## config.mk

```make
export PLATFORM = asap7
export DESIGN_NAME = isqrt_iterative
export DESIGN_NICKNAME = d
export VERILOG_FILES = /design/src/rtl/isqrt_iterative.sv
export SDC_FILE = /design/constraint.sdc
export NUM_CORES = 1
export LEC_CHECK = 0
export BUFFER_PORTS_ARGS = -buffer_cell BUFx2_ASAP7_75t_R
export CAP_MARGIN = 20
export CORE_MARGIN = 1.5
export CORE_UTILIZATION = 55
export CORNER = TC
export CTS_CLUSTER_DIAMETER = 10
export DETAILED_ROUTE_END_ITERATION = 10
export HOLD_SLACK_MARGIN = 15.0
export PLACE_DENSITY = 0.75
export SYNTH_ARGS = -nofsm -noshare
export SYNTH_HDL_FRONTEND = slang
export SYNTH_SLANG_ARGS = --single-unit
```

## constraint.sdc

```tcl
# times in ps, capacitances in fF
create_clock -name clk -period 375 [get_ports clk]
set_input_delay 37.5 -clock clk [delete_from_list [all_inputs] [get_ports clk]]
set_output_delay 37.5 -clock clk [all_outputs]
set_load 3 [all_outputs]
```

## src/rtl/isqrt_iterative.sv

```systemverilog
// ----------------------------------------------------------------------------
// isqrt_iterative
//   Iterative restoring integer square root. One root bit is resolved per
//   clock, so a 2*NUMBITS-bit radicand finishes in NUMBITS cycles. Produces
//   floor(sqrt(x)) and the remainder x - root^2.
//
// Ports
//   clk        rising-edge clock
//   rst_n      synchronous active-low reset
//   in_valid   radicand on in_data is valid
//   in_ready   block can accept a radicand (high only in IDLE)
//   in_data    radicand x, unsigned, 2*NUMBITS bits
//   out_valid  out_root/out_rem hold a finished result
//   out_ready  consumer accepts the result
//   out_root   floor(sqrt(x)), NUMBITS bits
//   out_rem    x - out_root^2, NUMBITS+1 bits (never exceeds 2*out_root)
//   busy       high while calculating or holding a result
// ----------------------------------------------------------------------------
module isqrt_iterative #(
    parameter int NUMBITS = 32
) (
    input  logic                   clk,
    input  logic                   rst_n,
    input  logic                   in_valid,
    output logic                   in_ready,
    input  logic [2*NUMBITS-1:0]   in_data,
    output logic                   out_valid,
    input  logic                   out_ready,
    output logic [NUMBITS-1:0]     out_root,
    output logic [NUMBITS:0]       out_rem,
    output logic                   busy
);

    localparam int CW = (NUMBITS > 1) ? $clog2(NUMBITS) : 1;

    typedef enum logic [1:0] {
        IDLE,
        CALC,
        DONE
    } state_t;

    state_t                 state;
    logic [2*NUMBITS-1:0]   shreg;   // radicand, consumed two bits per step from the top
    logic [NUMBITS+1:0]     rem;     // partial remainder
    logic [NUMBITS-1:0]     root;    // partial root
    logic [CW-1:0]          cnt;     // steps remaining after the current one

    // One restoring step, evaluated from the current registers.
    // The remainder never exceeds 2*root, so before the shift-in its value fits
    // in NUMBITS bits; the trial value is formed wide so every register bit
    // takes part in the compare and subtract.
    logic [NUMBITS+3:0]     r_wide;
    logic [NUMBITS+3:0]     t_wide;
    logic                   ge;
    logic [NUMBITS+1:0]     rem_next;
    logic [NUMBITS-1:0]     root_next;

    // NOTE: every always_comb output is assigned on every path through the
    // block, so no storage (latch) can be inferred.
    always_comb begin
        r_wide    = {rem, shreg[2*NUMBITS-1 -: 2]};
        t_wide    = {2'b00, root, 2'b01};
        ge        = (r_wide >= t_wide);
        rem_next  = ge ? (NUMBITS+2)'(r_wide - t_wide) : r_wide[NUMBITS+1:0];
        root_next = {root[NUMBITS-2:0], ge};
    end

    // NOTE: sequential state uses non-blocking assignments only, so every
    // register samples the pre-edge value of every other register.
    always_ff @(posedge clk) begin
        // NOTE: reset is synchronous and clears the datapath registers as well
        // as the control state, so an aborted calculation leaves nothing behind.
        if (!rst_n) begin
            state     <= IDLE;
            in_ready  <= 1'b1;
            out_valid <= 1'b0;
            out_root  <= '0;
            out_rem   <= '0;
            busy      <= 1'b0;
            shreg     <= '0;
            rem       <= '0;
            root      <= '0;
            cnt       <= '0;
        end else begin
            case (state)
                IDLE: begin
                    // in_ready is high throughout IDLE, so in_valid alone accepts.
                    if (in_valid) begin
                        shreg    <= in_data;
                        rem      <= '0;
                        root     <= '0;
                        cnt      <= CW'(NUMBITS - 1);
                        in_ready <= 1'b0;
                        busy     <= 1'b1;
                        state    <= CALC;
                    end
                end

                CALC: begin
                    shreg <= {shreg[2*NUMBITS-3:0], 2'b00};
                    rem   <= rem_next;
                    root  <= root_next;
                    cnt   <= cnt - CW'(1);
                    if (cnt == '0) begin
                        // Final step: publish the result straight from the step logic.
                        out_root  <= root_next;
                        out_rem   <= rem_next[NUMBITS:0];
                        out_valid <= 1'b1;
                        state     <= DONE;
                    end
                end

                DONE: begin
                    // out_root/out_rem are left as-is on the way back to IDLE.
                    if (out_ready) begin
                        out_valid <= 1'b0;
                        in_ready  <= 1'b1;
                        busy      <= 1'b0;
                        state     <= IDLE;
                    end
                end

                default: begin
                    state <= IDLE;
                end
            endcase
        end
    end

endmodule

```

* After elaboration in Yosys (flattened, before gate mapping)
Index checks and enable logic that the tools add are counted.
W data, S select, Z words.
** Cells by class
- Reduce and logical (&&, ||, !) cells :: 10
- Add/sub/neg operators :: 2
- Eq/ne operators :: 5
- Multiplexer cells :: 21
- Magnitude comparators :: 1
** Operators with widths (count)
- $pmux W64 S2 :: 1
- $mux W34 :: 2
- $pmux W34 S2 :: 1
- $mux W64 :: 1
- $pmux W32 S2 :: 1
- $ge A36 B34 Y1 :: 1
- $sub A34 B34 Y34 :: 1
- $mux W32 :: 1
- $pmux W5 S2 :: 1
- $reduce_and A3 Y1 :: 3
- $mux W2 :: 3
- $ne A2 B2 Y1 const B :: 3
- $pmux W1 S2 :: 3
- $pmux W2 S3 :: 1
- $reduce_bool A2 Y1 :: 3
- $logic_not A5 Y1 :: 1
- $mux W1 :: 5
- $mux W5 :: 1
- $sub A5 B1 Y5 const B :: 1
- $reduce_and A2 Y1 :: 2
- $eq A2 B1 Y1 const B :: 1
- $eq A2 B2 Y1 const B :: 1
- $logic_not A2 Y1 :: 1
** Storage, ports and cells
- Flip-flop bits (word level) :: 205

* Depth between registers and ports, before layout
Gate-level depths: netlist of the first run.
- Word-level depth :: 3
- Depth in mapped cells :: 13

* Least setup slack after synthesis of the first run
Ideal clock, no wire load.
- Kind :: reg2reg
- From :: reg root[20]
- To :: reg out_rem[1]
- Path buffers :: 2
- Data arrival time :: 382.7 ps
- Slack :: -28.0 ps
- Stages on the path, launching flop included :: 12
- Cells stage by stage :: DFFHQNx1 -> XNOR2x2 -> AND2x2 -> OA21x2 -> AO221x1 -> BUFx3 -> AOI221x1 -> AO21x1 -> OAI21x1 -> BUFx4f -> AND5x1 -> AO221x2
** Between the ends
- Word-level cells in the longest chain between the ends :: 2
** Ends and longest elaborated chain
- start, declared :: line 45 : logic [NUMBITS-1:0] root;
- start signal, assigned :: line 102 : root <= root_next;
- $ge A36 B34 Y1 :: line 63 : ge = (r_wide >= t_wide);
- $mux W34 :: line 64 : rem_next = ge ? (NUMBITS+2)'(r_wide - t_wide) : r_wide[NUMBITS+1:0];
- end signal, assigned :: line 107 : out_rem <= rem_next[NUMBITS:0];
- end, declared :: line 30 : output logic [NUMBITS:0] out_rem,
Every way passes these cells.
A chain may end at the register's enable or synchronous reset.

* Worst setup path after layout of the first run
- From :: reg rem[10]
- To :: reg rem[25]
** Between the ends
- Word-level cells in the longest chain between the ends :: 3
- Elaborated cells between the ends (all ways) :: 4
- Classes of those cells :: 1 x add/sub; 1 x order compare; 2 x mux
** Ends and longest elaborated chain
- start, declared :: line 44 : logic [NUMBITS+1:0] rem;
- start signal, assigned :: line 101 : rem <= rem_next;
- $sub A34 B34 Y34 or $ge A36 B34 Y1 (tied branches) :: line 64, 63
- $mux W34 (*) :: line 64
- $pmux W34 S2 (*) :: line 85 : case (state)
Mark *: on every way between the ends. The rest lies on a longest branch, timed or not.

==> impl_results.html, run 1 <==
<table>
<tr><th>Metric</th><th>Value</th></tr>
<tr><th colspan="2">Critical path</th></tr>
<tr><td>Buf/Inv on CP</td><td>2</td></tr>
<tr><td>Critical Path Slowest Stage Cell</td><td>DFFHQNx1_ASAP7_75t_R</td></tr>
<tr><td>Critical path capture point type</td><td>flop</td></tr>
<tr><td>Stage delay of the slowest cell on the critical path</td><td>67 ps</td></tr>
<tr><td>Crit Path Category</td><td>flop to flop</td></tr>
<tr><td>Data required time of the critical path</td><td>about 460 ps</td></tr>
<tr><td>Type of origin of the critical path</td><td>flop</td></tr>
<tr><td>Most used cell, CP</td><td>OAI21x1_ASAP7_75t_R</td></tr>
<tr><td>Gate family responsible for the most delay along the worst path</td><td>simple AND/OR/NAND/NOR gates</td></tr>
<tr><td>Largest driver fanout on the critical path</td><td>6</td></tr>
<tr><td>Data arrival time of the critical path</td><td>474 ps</td></tr>
<tr><td>Worst path cell trace</td><td>XNOR2x2 &gt; AND4x1 &gt; AND3x1 &gt; OAI21x1 &gt; AND3x4 &gt; AO21x2 &gt; OAI21x1 &gt; BUFx3 &gt; BUFx6f &gt; AND5x1 &gt; AO221x2</td></tr>
<tr><th colspan="2">Finish</th></tr>
<tr><td>Diodes inserted</td><td>0</td></tr>
<tr><td>Share of cells above drive strength 1</td><td>between 50% and 60%</td></tr>
<tr><td>Net count reported at finish</td><td>1892</td></tr>
<tr><td>Area growth from synthesis to final layout</td><td>24.6%</td></tr>
<tr><td>Count of placed standard cells in the final layout, fillers left out</td><td>1976</td></tr>
<tr><th colspan="2">Die</th></tr>
<tr><td>Placeable Area</td><td>330 um^2</td></tr>
<tr><td>Rows</td><td>67</td></tr>
<tr><td>Full die area</td><td>453 um^2</td></tr>
<tr><td>Vertical die dimension</td><td>21.3 um</td></tr>
<tr><td>Initial cell density of the core</td><td>55.6%</td></tr>
<tr><td>Die extent in x</td><td>21.3 um</td></tr>
<tr><td>Boundary Pins</td><td>136</td></tr>
<tr><th colspan="2">Route</th></tr>
<tr><td>Detailed Route Iter0 Violations</td><td>469</td></tr>
<tr><td>Post-route ant nets</td><td>0</td></tr>
<tr><td>Vias after detailed routing</td><td>roughly 16000</td></tr>
<tr><td>DRT Pass-1 Iters</td><td>7</td></tr>
<tr><td>M2 WL</td><td>1.70 mm</td></tr>
<tr><td>Mean number of vias per cell</td><td>between 7 and 8</td></tr>
<tr><td>M3 wire len</td><td>~2.4 mm</td></tr>
<tr><td>DRC</td><td>0</td></tr>
<tr><td>Detail Route M4 WL</td><td>624 um</td></tr>
<tr><td>Drt total wl</td><td>slightly below 5 mm</td></tr>
<tr><td>WL per Instance</td><td>2.47 um</td></tr>
<tr><th colspan="2">Clock network</th></tr>
<tr><td>Clock root buffer master</td><td>BUFx4_ASAP7_75t_R</td></tr>
<tr><td>Number of buffers added by the clock tree synthesis step</td><td>25</td></tr>
<tr><td>Deepest level of the CTS H-tree</td><td>1</td></tr>
<tr><td>CTS sink count</td><td>205</td></tr>
<tr><td>Clock input transition at the sequential cells of the worst setup and hold paths</td><td>16 ps</td></tr>
<tr><td>Clock tree from TritonCTS</td><td>done</td></tr>
<tr><td>Max Root-Sink Buffers</td><td>3</td></tr>
<tr><td>Clock Latency Late Sink</td><td>between 90 and 100 ps</td></tr>
<tr><th colspan="2">Global routing</th></tr>
<tr><td>Maximum number of pins on one net before global-route repair</td><td>87</td></tr>
<tr><td>Layer with the highest usage</td><td>M2</td></tr>
<tr><td>M3 track demand over resource in global routing</td><td>approximately a quarter</td></tr>
<tr><td>M2 track utilization from global routing</td><td>between 20 and 30%</td></tr>
<tr><td>Remaining global-route overflow</td><td>0</td></tr>
<tr><td>Vias in the first global route</td><td>14200</td></tr>
<tr><td>M4 usage in global routing</td><td>between 3 and 4%</td></tr>
<tr><td>Global routing usage summed across all routing layers</td><td>between 10% and 20%</td></tr>
<tr><td>Wire length of the first global-routing pass</td><td>between 7 and 8 mm</td></tr>
<tr><th colspan="2">Logic synthesis</th></tr>
<tr><td>Sequential fraction of the synthesis area</td><td>32.5%</td></tr>
<tr><td>Cell variety after synth</td><td>44</td></tr>
<tr><td>Mean post-synth cell area</td><td>~0.13 um^2</td></tr>
<tr><td>Most frequently used flop master after synthesis</td><td>DFFHQNx1_ASAP7_75t_R</td></tr>
<tr><td>Synthesized area</td><td>~180 um^2</td></tr>
<tr><td>Ys async rst share</td><td>0%</td></tr>
<tr><td>Number of warnings printed during yosys synthesis</td><td>1</td></tr>
<tr><td>Post-synth net total</td><td>1475</td></tr>
<tr><td>Flops &amp; latches, synth</td><td>205</td></tr>
<tr><td>Post-Syn Instances</td><td>1407</td></tr>
<tr><th colspan="2">STA</th></tr>
<tr><td>Post-route clock period utilization</td><td>104%</td></tr>
<tr><td>Setup slack after layout</td><td>-14.7 ps</td></tr>
<tr><td>Pin slew with the least headroom to its limit</td><td>approximately 180 ps</td></tr>
<tr><td>Setup repair after global routing missed its margin</td><td>yes</td></tr>
<tr><td>Number of endpoints failing setup at the final stage</td><td>63</td></tr>
<tr><td>Slew headroom</td><td>43.9%</td></tr>
<tr><td>Maximum clock frequency</td><td>2.57 GHz</td></tr>
<tr><td>Clock period minus final worst setup slack</td><td>just under 400 ps</td></tr>
<tr><td>Final Max Slew Viols</td><td>0</td></tr>
<tr><td>Setup clock skew after layout</td><td>8.22 ps</td></tr>
<tr><td>Final-report hold violation count</td><td>0</td></tr>
<tr><th colspan="2">Pwr</th></tr>
<tr><td>Logic pwr share</td><td>68.7%</td></tr>
<tr><td>Net switching power</td><td>1.79 mW</td></tr>
<tr><td>Worst supply voltage drop on vdd</td><td>10.4 mV</td></tr>
<tr><td>Static power due to leakage</td><td>226 nW</td></tr>
<tr><td>Clock network power share</td><td>12.5%</td></tr>
<tr><td>Reg power frac</td><td>18.8%</td></tr>
<tr><td>Internal power summed over all cells</td><td>2.63 mW</td></tr>
<tr><td>Switching share of power</td><td>40.5%</td></tr>
<tr><td>Power density normalized to cell area</td><td>19300 nW/um^2</td></tr>
<tr><th colspan="2">Placed design</th></tr>
<tr><td>Cell Count Post-Placement</td><td>1757</td></tr>
<tr><td>Count of buffers inserted at the top-level ports</td><td>135</td></tr>
<tr><td>Pre-CTS setup slack</td><td>-18.0 ps</td></tr>
<tr><td>Placer congestion estimate</td><td>0.631</td></tr>
<tr><td>Final HPWL from detailed placement</td><td>3.18 mm</td></tr>
<tr><th colspan="2">Status</th></tr>
<tr><td>Run status</td><td>complete, but fails checks</td></tr>
<tr><td>Violated checks</td><td>setup timing</td></tr>
<tr><th colspan="2">Job</th></tr>
<tr><td>Number of maximum-capacitance violations</td><td>0</td></tr>
<tr><th colspan="2">Hold path</th></tr>
<tr><td>Worst hold path class</td><td>input port to flop</td></tr>
</table>
path summary, 6_finish.rpt:
| check | slack [ps] | start | end | cells past startpoint |
|---|---|---|---|---|
| max | -15 | rem[10]$_SDFFE_PN0P_ | rem[25]$_SDFFE_PN0P_ | 11 |
| min | 19 | in_data[2] | shreg[2]$_SDFFE_PN0P_ | 6 |
| max reg2reg | -15 | rem[10]$_SDFFE_PN0P_ | rem[25]$_SDFFE_PN0P_ | 11 |
| min reg2reg | 52 | in_ready$_SDFFE_PN1P_ | in_ready$_SDFFE_PN1P_ | 1 |
worst register-to-register path, delay by kind of cell (launching register included):
kind                   cells  stage delay (ps)
AND/OR/NAND/NOR            4              135
AO/OA/AOI/OAI              4               85
flip-flops                 1               67
buffers and inverters      2               52
XOR/XNOR                   1               37
stage by stage:
| step | utilization (%) | instance area (um^2) | power [mW] | hold slack, ps | TNS (ps) |
|---|---|---|---|---|---|
| after floorplan | - | 185 | 2.95 | 50.3 | -779 |
| after global placement | 62.8 | 207 | 3.45 | 51.6 | -349 |
| after CTS | 68.7 | 227 | 4.29 | 15.1 | -209 |
| after detailed placement | 62.8 | 207 | 3.48 | 52.9 | -492 |
| final | 69.3 | 229 | 4.43 | 18.7 | -527 |
| after global routing | 69.3 | 229 | 4.54 | 14.8 | -953 |
layout make-up:
type	count	area [um^2]
Fill cell	1580	101
Inverter	148	6.52
Multi-Input combinational cell	939	110
Sequential cell	205	59.8
Clock inverter	1	0.0729
Timing Repair Buffer	505	41.8
Tap cell	134	3.91
Clock buffer	44	6.37
logic make-up after synthesis:
family	synth area share [%]
xor gates and xnor gates	5.17
adders and majority gates	0.786
buffers and inverters	8.45
and+or+nand+nor	21.7
AOI/OAI and AO/OA	31.4
DFF	32.5
Yosys cell counts (3+ instances only):
cell type	count	area, um^2
OAI21x1_ASAP7_75t_R	16	1.87
NOR2x1_ASAP7_75t_R	9	0.787
NOR3x1_ASAP7_75t_R	5	0.802
AOI21x1_ASAP7_75t_R	17	1.98
AND5x1_ASAP7_75t_R	33	3.85
AND2x2_ASAP7_75t_R	134	11.7
XOR2x2_ASAP7_75t_R	5	0.802
INVx1_ASAP7_75t_R	148	6.47
AO22x1_ASAP7_75t_R	14	1.84
OA211x2_ASAP7_75t_R	131	15.3
AO32x1_ASAP7_75t_R	38	4.43
OA21x2_ASAP7_75t_R	51	5.21
BUFx2_ASAP7_75t_R	99	7.22
AND4x1_ASAP7_75t_R	16	1.63
OR3x1_ASAP7_75t_R	43	3.76
AND3x1_ASAP7_75t_R	40	3.50
AO221x1_ASAP7_75t_R	14	2.04
NAND2x1_ASAP7_75t_R	122	10.7
AO221x2_ASAP7_75t_R	27	4.33
MAJx2_ASAP7_75t_R	11	1.44
XNOR2x2_ASAP7_75t_R	52	8.34
OR3x2_ASAP7_75t_R	3	0.306
BUFx3_ASAP7_75t_R	12	1.05
NAND3x1_ASAP7_75t_R	10	1.60
AO31x2_ASAP7_75t_R	5	1.17
DFFHQNx1_ASAP7_75t_R	205	59.8
OR2x2_ASAP7_75t_R	9	0.787
AO21x1_ASAP7_75t_R	28	2.45
OA22x2_ASAP7_75t_R	3	0.437
OAI22x1_ASAP7_75t_R	14	2.04
AOI211x1_ASAP7_75t_R	73	12.8
metal layers:
layer | vias up | part of all wire [%]
M7 | - | 0
M6 | 0 | 0
M5 | 0 | 2.5
M4 | 128 | 13
M3 | 1185 | 50
M2 | 8319 | 35
M1 | 5910 | -
state kept, by name, summed over array words and instances (netlist names):
| signal | count |
|---|---|
| busy | 1 |
| cnt | 5 |
| in_ready | 1 |
| out_rem | 33 |
| out_root | 32 |
| out_valid | 1 |
| rem | 34 |
| root | 32 |
| shreg | 64 |
| state | 2 |
power groups by stage:
stage	clock network [mW]	logic [mW]	registers [mW]
3_3_place_gp	0	2.60	0.850
6_report	0.555	3.04	0.831
5_1_grt	0.575	3.13	0.833
3_5_place_dp	0	2.63	0.851
2_1_floorplan	0	2.10	0.851
4_1_cts	0.553	2.91	0.829
layout by cell type (no fill, tap or decap), types with 39 or more instances in the layout:
cell                  netlist  routed
OA211x2_ASAP7_75t_R       131     131
DFFHQNx1_ASAP7_75t_R      205     205
INVx1_ASAP7_75t_R         148     146
AND3x1_ASAP7_75t_R         40      39
NAND2x1_ASAP7_75t_R       122     121
XNOR2x2_ASAP7_75t_R        52      52
AND2x2_ASAP7_75t_R        134     131
BUFx2_ASAP7_75t_R          99     292
AOI211x1_ASAP7_75t_R       73      73
BUFx3_ASAP7_75t_R          12     199
OR3x1_ASAP7_75t_R          43      42
OA21x2_ASAP7_75t_R         51      52
timing repair:
item,4_1_cts,5_1_grt
hold buffers,144,4
setup buffers,12,8
endpoints found under the hold margin,81,4
gates resized for setup,19,13
setup endpoints to repair,64,68
cloned,6,0
pin swaps,8,12
No activity file was read; power rests on OpenSTA's default activity.
==> run 2: changes to the inputs <==
--- a/config.mk
+++ b/config.mk
@@ -13,7 +13,7 @@
 export CTS_CLUSTER_DIAMETER = 10
 export DETAILED_ROUTE_END_ITERATION = 10
 export HOLD_SLACK_MARGIN = 15.0
-export PLACE_DENSITY = 0.75
+export PLACE_DENSITY = 0.73
 export SYNTH_ARGS = -nofsm -noshare
 export SYNTH_HDL_FRONTEND = slang
 export SYNTH_SLANG_ARGS = --single-unit
==> constraint.sdc (replaced) <==
# times in ps, capacitances in fF
create_clock -name clk -period 440 [get_ports clk]
set_input_delay 44 -clock clk [delete_from_list [all_inputs] [get_ports clk]]
set_output_delay 44 -clock clk [all_outputs]
set_load 3 [all_outputs]
==> run 2 against run 1 <==
  * The flow now finishes without violations
  * Global-route usage down 1.1 points
  * Sequential power down 14%
  * Critical endpoint is now out_rem[1]$_SDFFE_PN0P_
  * Via count down 6.9%
  * Utilization down 5.6 points
  * Clock power down 16%
  * Worst setup slack better by 28 ps
  * Sequential share of layout area up 2.3 points
==> impl_results.html, run 2 (synthesis gave the netlist of run 1 again) <==
<table>
<tr><th>Metric</th><th>Value</th></tr>
<tr><th colspan="2">Status</th></tr>
<tr><td>Run status</td><td>complete, no violations</td></tr>
<tr><th colspan="2">Critical path</th></tr>
<tr><td>Critical Path Slowest Stage Cell</td><td>DFFHQNx1_ASAP7_75t_R</td></tr>
<tr><td>Data required time of the critical path</td><td>521 ps</td></tr>
<tr><td>Worst path cell trace</td><td>XNOR2x2 &gt; AND4x1 &gt; AND4x1 &gt; AND4x1 &gt; OAI21x1 &gt; AND4x2 &gt; OAI21x1 &gt; BUFx3 &gt; AND5x1 &gt; AO221x2</td></tr>
<tr><td>Stage delay of the slowest cell on the critical path</td><td>68 ps</td></tr>
<tr><td>Data arrival time of the critical path</td><td>508 ps</td></tr>
<tr><td>Register-to-Register Path Depth</td><td>10</td></tr>
<tr><td>Critical path capture point type</td><td>flop</td></tr>
<tr><td>Largest driver fanout on the critical path</td><td>22</td></tr>
<tr><td>Type of origin of the critical path</td><td>flop</td></tr>
<tr><td>Crit Path Category</td><td>flop to flop</td></tr>
<tr><td>Most used cell, CP</td><td>AND4x1_ASAP7_75t_R</td></tr>
<tr><th colspan="2">Global routing</th></tr>
<tr><td>Global routing usage summed across all routing layers</td><td>11.2%</td></tr>
<tr><td>Wire length of the first global-routing pass</td><td>6.78 mm</td></tr>
<tr><td>Remaining global-route overflow</td><td>0</td></tr>
<tr><td>Maximum number of pins on one net before global-route repair</td><td>166</td></tr>
<tr><td>Vias in the first global route</td><td>13000</td></tr>
<tr><th colspan="2">Route</th></tr>
<tr><td>Vias after detailed routing</td><td>14500</td></tr>
<tr><td>WL per Instance</td><td>2.43 um</td></tr>
<tr><td>Mean number of vias per cell</td><td>about 8.1</td></tr>
<tr><td>Post-route ant nets</td><td>0</td></tr>
<tr><td>DRC</td><td>0</td></tr>
<tr><td>DRT Pass-1 Iters</td><td>4</td></tr>
<tr><td>Drt total wl</td><td>between 4 and 5 mm</td></tr>
<tr><td>Detailed Route Iter0 Violations</td><td>472</td></tr>
<tr><th colspan="2">Finish</th></tr>
<tr><td>Flip-flop count of the largest register after layout</td><td>64</td></tr>
<tr><td>Most frequent standard cell in the layout excluding fill and tap cells</td><td>BUFx2_ASAP7_75t_R</td></tr>
<tr><td>Count of placed standard cells in the final layout, fillers left out</td><td>1793</td></tr>
<tr><td>Share of cells above drive strength 1</td><td>48.7%</td></tr>
<tr><td>Net count reported at finish</td><td>1713</td></tr>
<tr><td>Area growth from synthesis to final layout</td><td>14.5%</td></tr>
<tr><td>Leading registers by flop count</td><td>shreg: 64 flops, rem: 34 flops, out_rem: 33 flops</td></tr>
<tr><td>Most used cells in the layout excluding fill and tap cells</td><td>BUFx2_ASAP7_75t_R (272), DFFHQNx1_ASAP7_75t_R (205), INVx1_ASAP7_75t_R (147)</td></tr>
<tr><td>Register with the most flip-flops</td><td>shreg</td></tr>
<tr><td>Fin area</td><td>210 um^2</td></tr>
<tr><td>Final Core Density</td><td>63.7%</td></tr>
<tr><td>Diodes inserted</td><td>0</td></tr>
<tr><th colspan="2">Die</th></tr>
<tr><td>Rows</td><td>67</td></tr>
<tr><td>Full die area</td><td>453 um^2</td></tr>
<tr><td>Boundary Pins</td><td>136</td></tr>
<tr><td>Vertical die dimension</td><td>21.3 um</td></tr>
<tr><td>Die extent in x</td><td>21.3 um</td></tr>
<tr><td>Placeable Area</td><td>330 um^2</td></tr>
<tr><td>Initial cell density of the core</td><td>55.6%</td></tr>
<tr><th colspan="2">Placed design</th></tr>
<tr><td>Pre-CTS setup slack</td><td>23.8 ps</td></tr>
<tr><td>Instance area after placement</td><td>~200 um^2</td></tr>
<tr><td>Placer congestion estimate</td><td>roughly 0.63</td></tr>
<tr><td>Cell Count Post-Placement</td><td>approximately 1600</td></tr>
<tr><td>Final HPWL from detailed placement</td><td>about 3.0 mm</td></tr>
<tr><td>Count of buffers inserted at the top-level ports</td><td>135</td></tr>
<tr><th colspan="2">Clock network</th></tr>
<tr><td>Post-cts sizing count</td><td>0</td></tr>
<tr><td>Clock input transition at the sequential cells of the worst setup and hold paths</td><td>between 15 and 20 ps</td></tr>
<tr><td>Clock Latency Late Sink</td><td>around 99 ps</td></tr>
<tr><td>Clock tree from TritonCTS</td><td>done</td></tr>
<tr><td>Deepest level of the CTS H-tree</td><td>1</td></tr>
<tr><td>Number of buffers added by the clock tree synthesis step</td><td>25</td></tr>
<tr><td>Max Root-Sink Buffers</td><td>3</td></tr>
<tr><td>Clock root buffer master</td><td>BUFx4_ASAP7_75t_R</td></tr>
<tr><td>CTS sink count</td><td>~210</td></tr>
<tr><th colspan="2">STA</th></tr>
<tr><td>Final Max Slew Viols</td><td>0</td></tr>
<tr><td>Slew headroom</td><td>18.2%</td></tr>
<tr><td>Clock period minus final worst setup slack</td><td>427 ps</td></tr>
<tr><td>Worst Hold Slack</td><td>24.8 ps</td></tr>
<tr><td>Post-route clock period utilization</td><td>97.0%</td></tr>
<tr><td>Maximum clock frequency</td><td>2.34 GHz</td></tr>
<tr><td>Pin slew with the least headroom to its limit</td><td>262 ps</td></tr>
<tr><td>Final-report hold violation count</td><td>0</td></tr>
<tr><td>Number of endpoints failing setup at the final stage</td><td>0</td></tr>
<tr><td>Setup slack after layout</td><td>13.4 ps</td></tr>
<tr><td>Final TNS setup</td><td>0 ps</td></tr>
<tr><td>Setup clock skew after layout</td><td>8.05 ps</td></tr>
<tr><td>Setup repair after global routing missed its margin</td><td>no</td></tr>
<tr><th colspan="2">Pwr</th></tr>
<tr><td>Power Total</td><td>3.20 mW</td></tr>
<tr><td>Static power due to leakage</td><td>193 nW</td></tr>
<tr><td>Power density normalized to cell area</td><td>15200 nW/um^2</td></tr>
<tr><td>Worst supply voltage drop on vdd</td><td>14.0 mV</td></tr>
<tr><th colspan="2">Hold path</th></tr>
<tr><td>Hold depth</td><td>6</td></tr>
<tr><td>Worst hold path class</td><td>input port to flop</td></tr>
<tr><th colspan="2">Job</th></tr>
<tr><td>Number of maximum-capacitance violations</td><td>0</td></tr>
</table>
-- run 2: final timing paths --
check | slack (ps) | start | endpoint
max | 13 | rem[16]$_SDFFE_PN0P_ | out_rem[1]$_SDFFE_PN0P_
min | 25 | in_data[58] | shreg[58]$_SDFFE_PN0P_
max reg2reg | 13 | rem[16]$_SDFFE_PN0P_ | out_rem[1]$_SDFFE_PN0P_
min reg2reg | 52 | in_ready$_SDFFE_PN1P_ | in_ready$_SDFFE_PN1P_
-- run 2: worst max-delay path, delay by kind of cell, from the launching register on --
| kind | cells | cell delay [ps] |
|---|---|---|
| flops | 1 | 68 |
| simple gates | 5 | 195 |
| compound gates | 3 | 48 |
| xor+xnor | 1 | 40 |
| buf+inv | 1 | 48 |
-- run 2: power by group --
part | internal [mW] | total [mW] | switching, mW | leakage [nW]
combinational | 0.915 | 2.03 | 1.11 | 139
sequential | 0.663 | 0.712 | 0.0493 | 45.6
clock | 0.262 | 0.466 | 0.204 | 8.54
-- run 2: cell type report --
cell class                      instances  area [um^2]
Clock buffer                           36         5.92
Clock inverter                          5        0.394
Fill cell                            1642          120
Inverter                              148         6.50
Multi-Input combinational cell        938          108
Sequential cell                       205         59.8
Tap cell                              134         3.91
Timing Repair Buffer                  327         25.4
-- run 2: what timing repair did --
item / in CTS / in global routing
setup buffers: 0 / 0
hold endpoints to repair: 76 / 0
hold buffers: 135 / 0
-- run 2: per-layer routing --
metal | up-vias | track usage, % | wire [um]
M1 | 5547 | - | -
M2 | 7894 | 27.4 | 1700
M3 | 897 | 22.2 | 2080
M4 | 126 | 2.81 | 474
M5 | 0 | 1.90 | 108
M6 | 0 | 0 | 0
M7 | - | 0 | 0
